--- src/rtl/trace_packetizer.sv ---
// Trace packet generator: turns filtered RAM bus activity into 2-bit-typed packets
// and queues them in a first-word-fall-through FIFO with valid/ready backpressure.
module trace_packetizer #(
  parameter int unsigned ADDR_WIDTH = 23,
  parameter int unsigned DATA_WIDTH = 16,
  parameter int unsigned TS_BITS    = 5,
  parameter int unsigned BURST_BITS = 8,
  parameter int unsigned FIFO_DEPTH = 16,
  parameter logic [15:0] CFG_BASE   = 16'h0010
) (
  input  logic                  mclk,
  input  logic                  reset,
  input  logic [ADDR_WIDTH-1:0] filter_a,
  input  logic [DATA_WIDTH-1:0] filter_d,
  input  logic [DATA_WIDTH-1:0] nfilter_d,
  input  logic [1:0]            filter_ublb,
  input  logic                  filter_read,
  input  logic                  filter_write,
  input  logic                  filter_addr_latch,
  input  logic                  filter_strobe,
  input  logic [15:0]           config_addr,
  input  logic [15:0]           config_data,
  input  logic                  config_strobe,
  output logic [1:0]            pkt_type,
  output logic [ADDR_WIDTH-1:0] pkt_payload,
  output logic                  pkt_valid,
  input  logic                  pkt_ready,
  output logic [15:0]           overflow_count
);

  localparam int unsigned PTR_W = $clog2(FIFO_DEPTH);
  localparam int unsigned CMP_W = (BURST_BITS > 4) ? BURST_BITS : 4;
  localparam logic [ADDR_WIDTH-1:0] TS_MAX = ADDR_WIDTH'((64'd1 << TS_BITS) - 64'd1);

  typedef enum logic [1:0] {
    PKT_ADDR  = 2'b00,
    PKT_READ  = 2'b01,
    PKT_WRITE = 2'b10,
    PKT_TIME  = 2'b11
  } pkt_t;

  logic                  trace_enable, trace_reads, trace_writes;
  logic [3:0]            read_latency, write_latency;
  logic                  cfg_unused;

  always_ff @(posedge mclk) begin
    if (reset) begin
      {trace_writes, trace_reads, trace_enable} <= 3'b111;
      read_latency  <= 4'd4;
      write_latency <= 4'd3;
    end else if (config_strobe) begin
      if (config_addr == CFG_BASE)
        {trace_writes, trace_reads, trace_enable} <= config_data[2:0];
      if (config_addr == CFG_BASE + 16'd1) begin
        read_latency  <= config_data[3:0];
        write_latency <= config_data[7:4];
      end
    end
  end

  assign cfg_unused = ^config_data[15:8];

  logic [BURST_BITS-1:0] burst, burst_next, burst_inc;
  logic [ADDR_WIDTH-1:0] ts_cnt, ts_next, ts_inc, ts_low, remainder;
  logic [3:0]            rd_thresh, wr_thresh;
  logic                  rd_ok, wr_ok;

  // A latency of 0 behaves like 1, so both map to a threshold of 0.
  assign rd_thresh = (read_latency  == 4'd0) ? 4'd0 : read_latency  - 4'd1;
  assign wr_thresh = (write_latency == 4'd0) ? 4'd0 : write_latency - 4'd1;
  assign rd_ok     = CMP_W'(burst) >= CMP_W'(rd_thresh);
  assign wr_ok     = CMP_W'(burst) >= CMP_W'(wr_thresh);

  assign burst_inc = (burst == '1) ? burst : burst + BURST_BITS'(1);
  assign ts_inc    = (ts_cnt == '1) ? ts_cnt : ts_cnt + ADDR_WIDTH'(1);
  assign ts_low    = (ts_cnt > TS_MAX) ? TS_MAX : ts_cnt;
  assign remainder = ts_cnt - ts_low;

  logic                  ev_valid;
  pkt_t                  ev_type;
  logic [ADDR_WIDTH-1:0] ev_payload;

  always_comb begin
    ev_valid   = 1'b0;
    ev_type    = PKT_ADDR;
    ev_payload = '0;
    ts_next    = ts_cnt;
    burst_next = burst;
    if (filter_strobe) begin
      if (filter_addr_latch)
        burst_next = '0;
      else if (filter_read || filter_write)
        burst_next = burst_inc;
      ts_next = ts_inc;
      if (trace_enable) begin
        if (filter_addr_latch) begin
          ev_valid   = 1'b1;
          ev_type    = PKT_ADDR;
          ev_payload = filter_a;
        end else if (filter_write && trace_writes && wr_ok) begin
          ev_valid   = 1'b1;
          ev_type    = PKT_WRITE;
          ev_payload = ADDR_WIDTH'({ts_low[TS_BITS-1:0], filter_ublb, filter_d});
          ts_next    = remainder;
        end else if (filter_read && trace_reads && rd_ok) begin
          ev_valid   = 1'b1;
          ev_type    = PKT_READ;
          ev_payload = ADDR_WIDTH'({ts_low[TS_BITS-1:0], filter_ublb, nfilter_d});
          ts_next    = remainder;
        end else if (burst == BURST_BITS'(1) && remainder != '0) begin
          ev_valid   = 1'b1;
          ev_type    = PKT_TIME;
          ev_payload = ts_cnt;
          ts_next    = '0;
        end
      end
    end
  end

  logic                  gen_valid;
  pkt_t                  gen_type;
  logic [ADDR_WIDTH-1:0] gen_payload;

  always_ff @(posedge mclk) begin
    if (reset) begin
      burst       <= '0;
      ts_cnt      <= '0;
      gen_valid   <= 1'b0;
      gen_type    <= PKT_ADDR;
      gen_payload <= '0;
    end else begin
      burst       <= burst_next;
      ts_cnt      <= ts_next;
      gen_valid   <= ev_valid;
      gen_type    <= ev_type;
      gen_payload <= ev_payload;
    end
  end

  logic [ADDR_WIDTH+1:0] mem [FIFO_DEPTH];
  logic [PTR_W:0]        wr_ptr, rd_ptr, count;
  logic                  empty, full, pop, push_ok, drop;
  logic [ADDR_WIDTH+1:0] head;

  assign count   = wr_ptr - rd_ptr;
  assign empty   = (wr_ptr == rd_ptr);
  assign full    = (count == (PTR_W+1)'(FIFO_DEPTH));
  assign pop     = !empty && pkt_ready;
  // A pop in the same cycle frees the slot, so a full FIFO still accepts.
  assign push_ok = gen_valid && (!full || pop);
  assign drop    = gen_valid && !push_ok;

  always_ff @(posedge mclk) begin
    if (reset) begin
      wr_ptr         <= '0;
      rd_ptr         <= '0;
      overflow_count <= '0;
    end else begin
      if (push_ok) wr_ptr <= wr_ptr + (PTR_W+1)'(1);
      if (pop)     rd_ptr <= rd_ptr + (PTR_W+1)'(1);
      if (drop && overflow_count != 16'hFFFF)
        overflow_count <= overflow_count + 16'd1;
    end
  end

  always_ff @(posedge mclk) begin
    if (push_ok)
      mem[wr_ptr[PTR_W-1:0]] <= {gen_type, gen_payload};
  end

  assign head        = mem[rd_ptr[PTR_W-1:0]];
  assign pkt_valid   = !empty;
  assign pkt_type    = empty ? 2'b00 : head[ADDR_WIDTH+1:ADDR_WIDTH];
  assign pkt_payload = empty ? '0 : head[ADDR_WIDTH-1:0];

endmodule
--- config.mk ---
export PLATFORM = asap7
export DESIGN_NAME = trace_packetizer
export DESIGN_NICKNAME = d
export VERILOG_FILES = /design/src/rtl/trace_packetizer.sv
export SDC_FILE = /design/constraint.sdc
export NUM_CORES = 1
export LEC_CHECK = 0
export ABC_AREA = 1
export BUFFER_PORTS_ARGS = -buffer_cell BUFx2_ASAP7_75t_R
export CORE_MARGIN = 2
export CORE_UTILIZATION = 62
export CORNER = BC
export CTS_CLUSTER_SIZE = 10
export DETAILED_ROUTE_END_ITERATION = 10
export PLACE_DENSITY_LB_ADDON = 0.08
export RECOVER_POWER = 50
export SLEW_MARGIN = 0
export SYNTH_ARGS = -nofsm -noshare
export SYNTH_HDL_FRONTEND = slang
export SYNTH_SLANG_ARGS = --single-unit
--- constraint.sdc ---
# times in ps, capacitances in fF
create_clock -name mclk -period 305 [get_ports mclk]
set_input_delay 30.5 -clock mclk [delete_from_list [all_inputs] [get_ports mclk]]
set_output_delay 30.5 -clock mclk [all_outputs]
set_load 5 [all_outputs]
# == Word-level counts from Yosys, hierarchy flattened ==
# Memory sizes are Yosys's and may differ from the RTL's. A register that Yosys moved wholly into a read port is not among the register bits.
# Cells that the tools add are included.
# op_classes
eq_ne,9
bitwise_logic,2
n_lt_le_gt_ge,3
n_addsub,9
reduce_logical,24
muxes,29
# ops
cell,count
2-to-1 mux 23 bit,12
equality test 16 x 5 -> 1 bit (second input constant),2
2-to-1 mux 8 bit,3
adder 23 x 1 -> 23 bit (second input constant),1
equality test 23 bit (second input constant),1
> comparator 23 x 5 -> 1 bit (second input constant),1
nonzero test 23 bit,1
subtractor 23 bit,1
adder 16 x 1 -> 16 bit (second input constant),1
>= comparator 8 x 4 -> 1 bit,2
2-to-1 mux 4 bit,4
!= test 16 bit (second input constant),1
adder 5 x 1 -> 5 bit (second input constant),2
logical AND 1 bit,9
adder 8 x 1 -> 8 bit (second input constant),1
equality test 8 x 1 -> 1 bit (second input constant),1
equality test 8 bit (second input constant),1
zero test 4 bit,2
2-to-1 mux 2 bit,4
subtractor 4 x 1 -> 4 bit (second input constant),2
2-to-1 mux 1 bit,6
equality test 5 bit,1
equality test 5 bit (second input constant),1
OR reduction 5 bit,1
other kinds (10),15
# word_totals
in_bits,97
register_bits,94
n_memories,1
word_cells,91
mem_bits_rw,400
output_inout_bits,42
# memory_table
name,words,width,read_ports,rd_clocked_by_memory_dff,wr,line_no,source
mem,16,25,1,1,1,140,logic [ADDR_WIDTH+1:0] mem [FIFO_DEPTH];

# == Longest topological paths before layout ==
# Gate-level depths: netlist (run 1).
# logic_depth
ltp_word,10
ltp_mapped,12
mapped_depth_nobuf,11

# == Least setup slack after synthesis (run 1) ==
# Ideal clock, no wire load.
# synth_timing
kind,reg-to-output
from,reg wr_ptr[2]
to,out pkt_payload[10]
required_time_ps,274.5
setup_slack_ps,58.0
stages_incl_launch_ff,9
n_path_buf,2
arrival_ps,216.5
cell_sequence,DFFHQNx1 > BUFx4f > XOR2x1 > NOR2x1 > AND2x4 > NAND2x1 > INVx1 > BUFx2 > AOI21x1
# synth_via
elab_chain_cells,2
# synth_rtl
item,line_no,source
"start, declared",141,"logic [PTR_W:0] wr_ptr, rd_ptr, count;"
"start signal, assigned",159,if (push_ok) wr_ptr <= wr_ptr + (PTR_W+1)'(1);
equality test 5 bit,146,assign empty = (wr_ptr == rd_ptr);
2-to-1 mux 23 bit,174,assign pkt_payload = empty ? '0 : head[ADDR_WIDTH-1:0];
"end, declared",25,"output logic [ADDR_WIDTH-1:0] pkt_payload,"
# No other way between the ends.

==> qor.csv, run 1 <==
metric,value,unit
status,finished with violations,
violated checks,setup timing,
internal power,4750,µW
Yosys warnings,1,
Place WS,27.8,ps
critical path type,reg -> out,
Max VDD drop,0.00783,V
Die Area,827,µm²
area of the mapped netlist,380,µm²
share of layout cells above drive strength 1,18.8,%
post-synth net total,3166,
largest net degree at the start of global routing,106,
CP endpoint kind,output pin,
Ports,139,
M4 wire len,1370,µm
All-Layer GR Usage,13.8,%
# H-tree levels,2,
"Top FF cell, synth",DFFHQNx1,
Rel. slew slack,50.6,%
Final Non-Filler Cells,3442,
Routed M3 length,4920,µm
first-pass GRT wire length,14800,µm
CP Launch Type,flop,
"commonest non-fill, non-tap cell in the layout",AO21x1,
minimum clock period,347,ps
"Reg clk slew, reported paths",10,ps
Pre-antenna DRT Iters,4,
WL per Instance,2.89,µm
min-delay src,filter_a[22],
ANT cells,0,
"most used cell, CP",AO21x1,
cell row count,91,
vias,29697,
Slew Limit Fails,0,
NetSw,1660,µW
library cells used by synthesis,35,
Finish-stage setup viols,226,
Seq pwr share,41.9,%
number of global-route vias before repair,26659,
"flops & latches, synth",498,
DRT iter0 DRCs,855,
CP arrival,317,ps
Comb pwr share,16.0,%
grt ovf,0,
CTS tree,built,
WP data required,275,ps
Core Area,606,µm²
Final Skew,8.65,ps
"area leader, netlist",DFFHQNx1,
Synth top area share,38.2,%
die width,28.8,µm
die height,28.8,µm
setup ws final,-42.4,ps
Worst Hold Class,in -> reg,
Post-Syn Instances,3069,
Max clock buf depth,3,
Clock Latency Late Sink,79,ps
CTS buffer count,55,
clock root cell,BUFx8,
WHS,4.63,ps
overall power,6410,µW
slowest cell delay on critical path,49,ps
sequential-to-total area share from yosys stat,38.2,%
residual DRC count,0,
f_max,2.88,GHz
nets@finish,3344,
WL M2,3370,µm
Post-Route WL,9940,µm
slowest CP cell,DFFHQNx2,
Avg Synthesized Cell Area,0.124,µm²
antenna-violating nets left,0,
setup TNS,-2505,ps
clock network fraction of design power,42.1,%
Worst Max-Slew Pin Slew,158,ps
RSZ-0062 raised after global routing,yes,
Area Overhead vs Synth,9.98,%
final hold violations,0,
Crit Path Max Fanout,53,
CP Cell Sequence,INVx2 -> BUFx10 -> AO21x1 -> AO21x1 -> AO21x1 -> AO21x1 -> AOI21x1 -> BUFx3,
Initial Util,62.7,%
filler instances,3021,
Inst Count DP,3157,
switching share of power,25.9,%
Leak,0.292,µW
Via density,8.63,
"leading cell types in the layout, fill and taps excluded","AO21x1, DFFHQNx1, BUFx2",
period utilisation layout,114,%
Clock Sink Count,498,
reg2reg start,rd_ptr[2],
main area contributors after synthesis,"DFFHQNx1, AO21x1, OAI21x1",
PwrDens,15300,nW/µm²
ys async rst share,0,%
hpwl dp,5810,µm
max cap viols,0,
input/output buffers,130,
gpl congestion,0.599,
power by group through the flow:
stage               sequential [µW]  combinational, µW  clock (µW)
floorplan                      2710                757           0
global placement               2750                837           0
detailed placement             2750                842           0
CTS                            2690                983        2700
global route                   2680               1050        2790
finish                         2680               1020        2700
synthesized netlist by cell type (5+ instances only):
cell / n
AOI221x1: 9
OAI21x1: 283
NOR2x1: 147
NAND2x2: 7
OR4x1: 14
XOR2x2: 17
INVx1: 176
NAND3x1: 14
BUFx12f: 11
OA21x2: 27
OR5x1: 101
AND4x1: 8
AOI22x1: 7
INVx2: 5
AND3x1: 54
NAND2x1: 205
AO21x1: 1032
BUFx2: 293
AND2x2: 20
BUFx3: 17
OR2x2: 5
AOI21x1: 91
DFFHQNx1: 498
kinds of logic (layout without fill, tap and decap cells):
group	Yosys count	in the layout	synth area share [%]
flip-flops	498	498	38.2
AND/OR/NAND/NOR	583	583	14.8
AO/OA/AOI/OAI	1457	1457	37.0
buffers and inverters	509	700	9.09
XOR/XNOR	22	22	0.944
path summary, 6_finish.rpt:
check | to | slack (ps) | cells past startpoint
setup / recovery | pkt_payload[19] | -42 | 8
hold / removal | gen_payload[22] | 5 | 5
setup reg to reg | mem[10][17] | -19 | 8
hold reg to reg | overflow_count[15] | 38 | 1
worst max-delay path: cells and delay by family (launching register included):
family | cells | cell delay, ps
buf+inv | 3 | 54
compound gates | 5 | 93
flops | 1 | 49
stage by stage:
stage / utilization, % / instance area (µm²)
2_1_floorplan: - / 380
3_3_place_gp: 62.6 / 380
3_5_place_dp: 62.6 / 380
4_1_cts: 68.8 / 417
5_1_grt: 68.9 / 418
6_report: 68.9 / 418
cell type report:
cell class                 count  area [µm²]  area share [%]
sequential                   498         145            34.7
clock buffer                  68        18.2            4.34
tap                          182        5.31            1.27
timing repair inverter         2       0.233          0.0558
clock inverter                 2       0.525           0.126
multi-input combinational   2062         200            47.9
timing repair buffer         446        40.2            9.61
inverter                     182        8.18            1.96
metal layers:
metal  global-route usage [%]  vias up
M2                       31.5    16112
M7                          0        -
M3                       29.0     2337
M1                          -    10969
M4                       3.90      275
M5                       2.65        4
M6                          0        0
sequential cells by signal, summed over array words and instances, names as in the netlist, named ones only:
signal          cells
burst               8
gen_payload        23
gen_type            2
gen_valid           1
mem               400
overflow_count     16
rd_ptr              5
read_latency        4
trace_enable        1
trace_reads         1
trace_writes        1
ts_cnt             23
wr_ptr              5
write_latency       4
repair_timing:
item	in CTS	in global routing
setup buffers	11	6
endpoints found under the hold margin	65	0
pin swaps	22	14
hold buffers	175	0
resized for setup	87	22
setup endpoints to repair	25	27
gates cloned	16	8
(Power assumes the default switching activity.)
==> run 2, diff against run 1 <==
- CORE_UTILIZATION: 62 -> 61
- SETUP_SLACK_MARGIN: not set -> 10.0
==> run 2 against run 1 <==
- the run still ends with setup timing unresolved
- worst hold slack lost 0.48 ps
- via count shrank 0.27%
- utilization shrank 0.65 points
- cell count shrank 0.23%
- count of clock-buffer cells in the layout grew 1
- die area grew 1.4%
- power grew 0.19%
- fmax grew 6.8%
- non-clock buffer count shrank 7
- first-iteration DRC count shrank 11%
- sequential share of layout area is essentially flat
==> qor.csv, run 2 (same netlist as run 1, synthesis figures left out) <==
metric,value,unit
violated checks,setup timing,
grt ovf,0,
slowest CP cell,DFFHQNx2,
filler instances,3088,
minimum clock period,325,ps
CP Launch Type,flop,
residual DRC count,0,
critical path depth,9,
clock root cell,BUFx8,
ANT cells,0,
switching share of power,25.8,%
Place WS,32.0,ps
"leading cell types in the layout, fill and taps excluded","AO21x1, DFFHQNx1, BUFx2",
Worst Hold Depth,5,
WHS Endpoint,gen_payload[11],
clock network fraction of design power,42.5,%
DRT iter0 DRCs,763,
"commonest non-fill, non-tap cell in the layout",AO21x1,
r2r setup slk,-10,ps
Comb pwr share,15.6,%
Clock Latency Late Sink,78,ps
CTS tree,built,
Post-Route WL,10200,µm
setup TNS,-835,ps
Worst Hold Class,in -> reg,
gpl congestion,0.603,
slowest cell delay on critical path,47,ps
WL per Instance,2.97,µm
Initial Util,62.1,%
status,finished with violations,
cell row count,91,
Finish-stage setup viols,123,
reg2reg start,wr_ptr[3],
Via density,8.62,
f_max,3.07,GHz
Crit Path Max Fanout,14,
min-delay src,nfilter_d[11],
WP data required,275,ps
WHS,4.15,ps
number of global-route vias before repair,26785,
max cap viols,0,
Slew Limit Fails,0,
die height,29.0,µm
Inst Count DP,3150,
overall power,6420,µW
All-Layer GR Usage,14.0,%
Area Overhead vs Synth,9.90,%
reg2reg end,mem[11][24],
Max VDD drop,0.00771,V
critical path's top delay family,compound AO/OA/AOI/OAI gates,
Leak,0.292,µW
final hold violations,0,
Ports,139,
NetSw,1660,µW
CTS buffer count,55,
Clock Sink Count,498,
Max clock buf depth,3,
"Reg clk slew, reported paths",9,ps
share of layout cells above drive strength 1,18.7,%
Core Area,612,µm²
Final Non-Filler Cells,3434,
nets@finish,3336,
CP Cell Sequence,BUFx6f -> BUFx6f -> BUFx16f -> AO21x1 -> AO21x1 -> AO21x1 -> AO21x1 -> AOI21x1 -> BUFx3,
die width,29.0,µm
Pre-antenna DRT Iters,4,
M4 wire len,1530,µm
period utilisation layout,107,%
CP arrival,295,ps
# H-tree levels,2,
"most used cell, CP",AO21x1,
CP endpoint kind,output pin,
FF+latch area,145,µm²
Seq pwr share,41.8,%
area occupied by multi-input gates,200,µm²
hpwl dp,5930,µm
PwrDens,15400,nW/µm²
largest net degree at the start of global routing,106,
CP bufs+invs,4,
Rel. slew slack,45.5,%
Worst Max-Slew Pin Slew,174,ps
first-pass GRT wire length,15000,µm
WL M2,3300,µm
vias,29618,
internal power,4760,µW
critical path type,reg -> out,
Worst Reg2Reg Path Length in Cells,10,
max FFs per register,400,
setup ws final,-20.4,ps
Die Area,839,µm²
Routed M3 length,5080,µm
RSZ-0062 raised after global routing,yes,
input/output buffers,130,
Final Skew,10.0,ps
antenna-violating nets left,0,
## run 2: changes by cell type in the layout (fill, tap and decap cells not counted), sizes merged
cell / before / now
BUF: 514 / 508
INV: 185 / 183
## run 2: power by group through the flow
stage | Sequential (µW) | Clock, µW | Combinational [µW]
final | 2690 | 2730 | 1000
after global routing | 2690 | 2820 | 1030
after CTS | 2690 | 2730 | 975
after detailed placement | 2750 | 0 | 841
after global placement | 2750 | 0 | 835
after floorplan | 2710 | 0 | 757
## run 2: how the worst max path moves through the flow
stage	startpoint	slack, ps	end
2_1_floorplan	wr_ptr[2]	58	pkt_payload[10]
3_3_place_gp	rd_ptr[2]	37	mem[7][6]
3_5_place_dp	rd_ptr[2]	32	mem[5][6]
4_1_cts	flop	-19	pkt_payload[16]
5_1_grt	flop	-27	pkt_payload[22]
6_report	flop	-20	pkt_payload[10]
## run 2: final cells by class
cell class	instances	area share, %
sequential	498	34.8
inverter	182	1.98
tap	182	1.27
clock inverter	1	0.105
timing repair buffer	439	9.51
multi-input combinational	2062	47.9
timing repair inverter	1	0.0279
clock buffer	69	4.42
## run 2: timing repair
item,in CTS,in global routing
resized for setup,82,19
setup buffers,12,8
gates cloned,12,8
hold buffers,174,0
hold endpoints to repair,47,0
setup endpoints to repair,25,30
pin swaps,29,22
## run 2: metal layers
layer / vias to the layer above / GRT usage (%) / share of wire, %
M4: 247 / 4.42 / 15
M5: 8 / 2.51 / 2.6
M3: 2451 / 29.6 / 50
M6: 2 / 0 / 0.059
M7: - / 0.0800 / 0.059
M1: 10953 / - / -
M2: 15957 / 31.3 / 32
## run 2: worst register-to-register path, delay by kind of cell (launching register included)
kind | cells | stage delay (ps)
AOI/OAI and AO/OA | 1 | 66
and+or+nand+nor | 6 | 110
buffers and inverters | 2 | 56
xor gates and xnor gates | 1 | 22
DFF | 1 | 46
## run 2: through the flow
step | instance area, µm² | util (%)
2_1_floorplan | 380 | -
4_1_cts | 417 | 68.1
6_report | 418 | 68.3
5_1_grt | 418 | 68.3
3_3_place_gp | 379 | 62.0
3_5_place_dp | 379 | 62.0
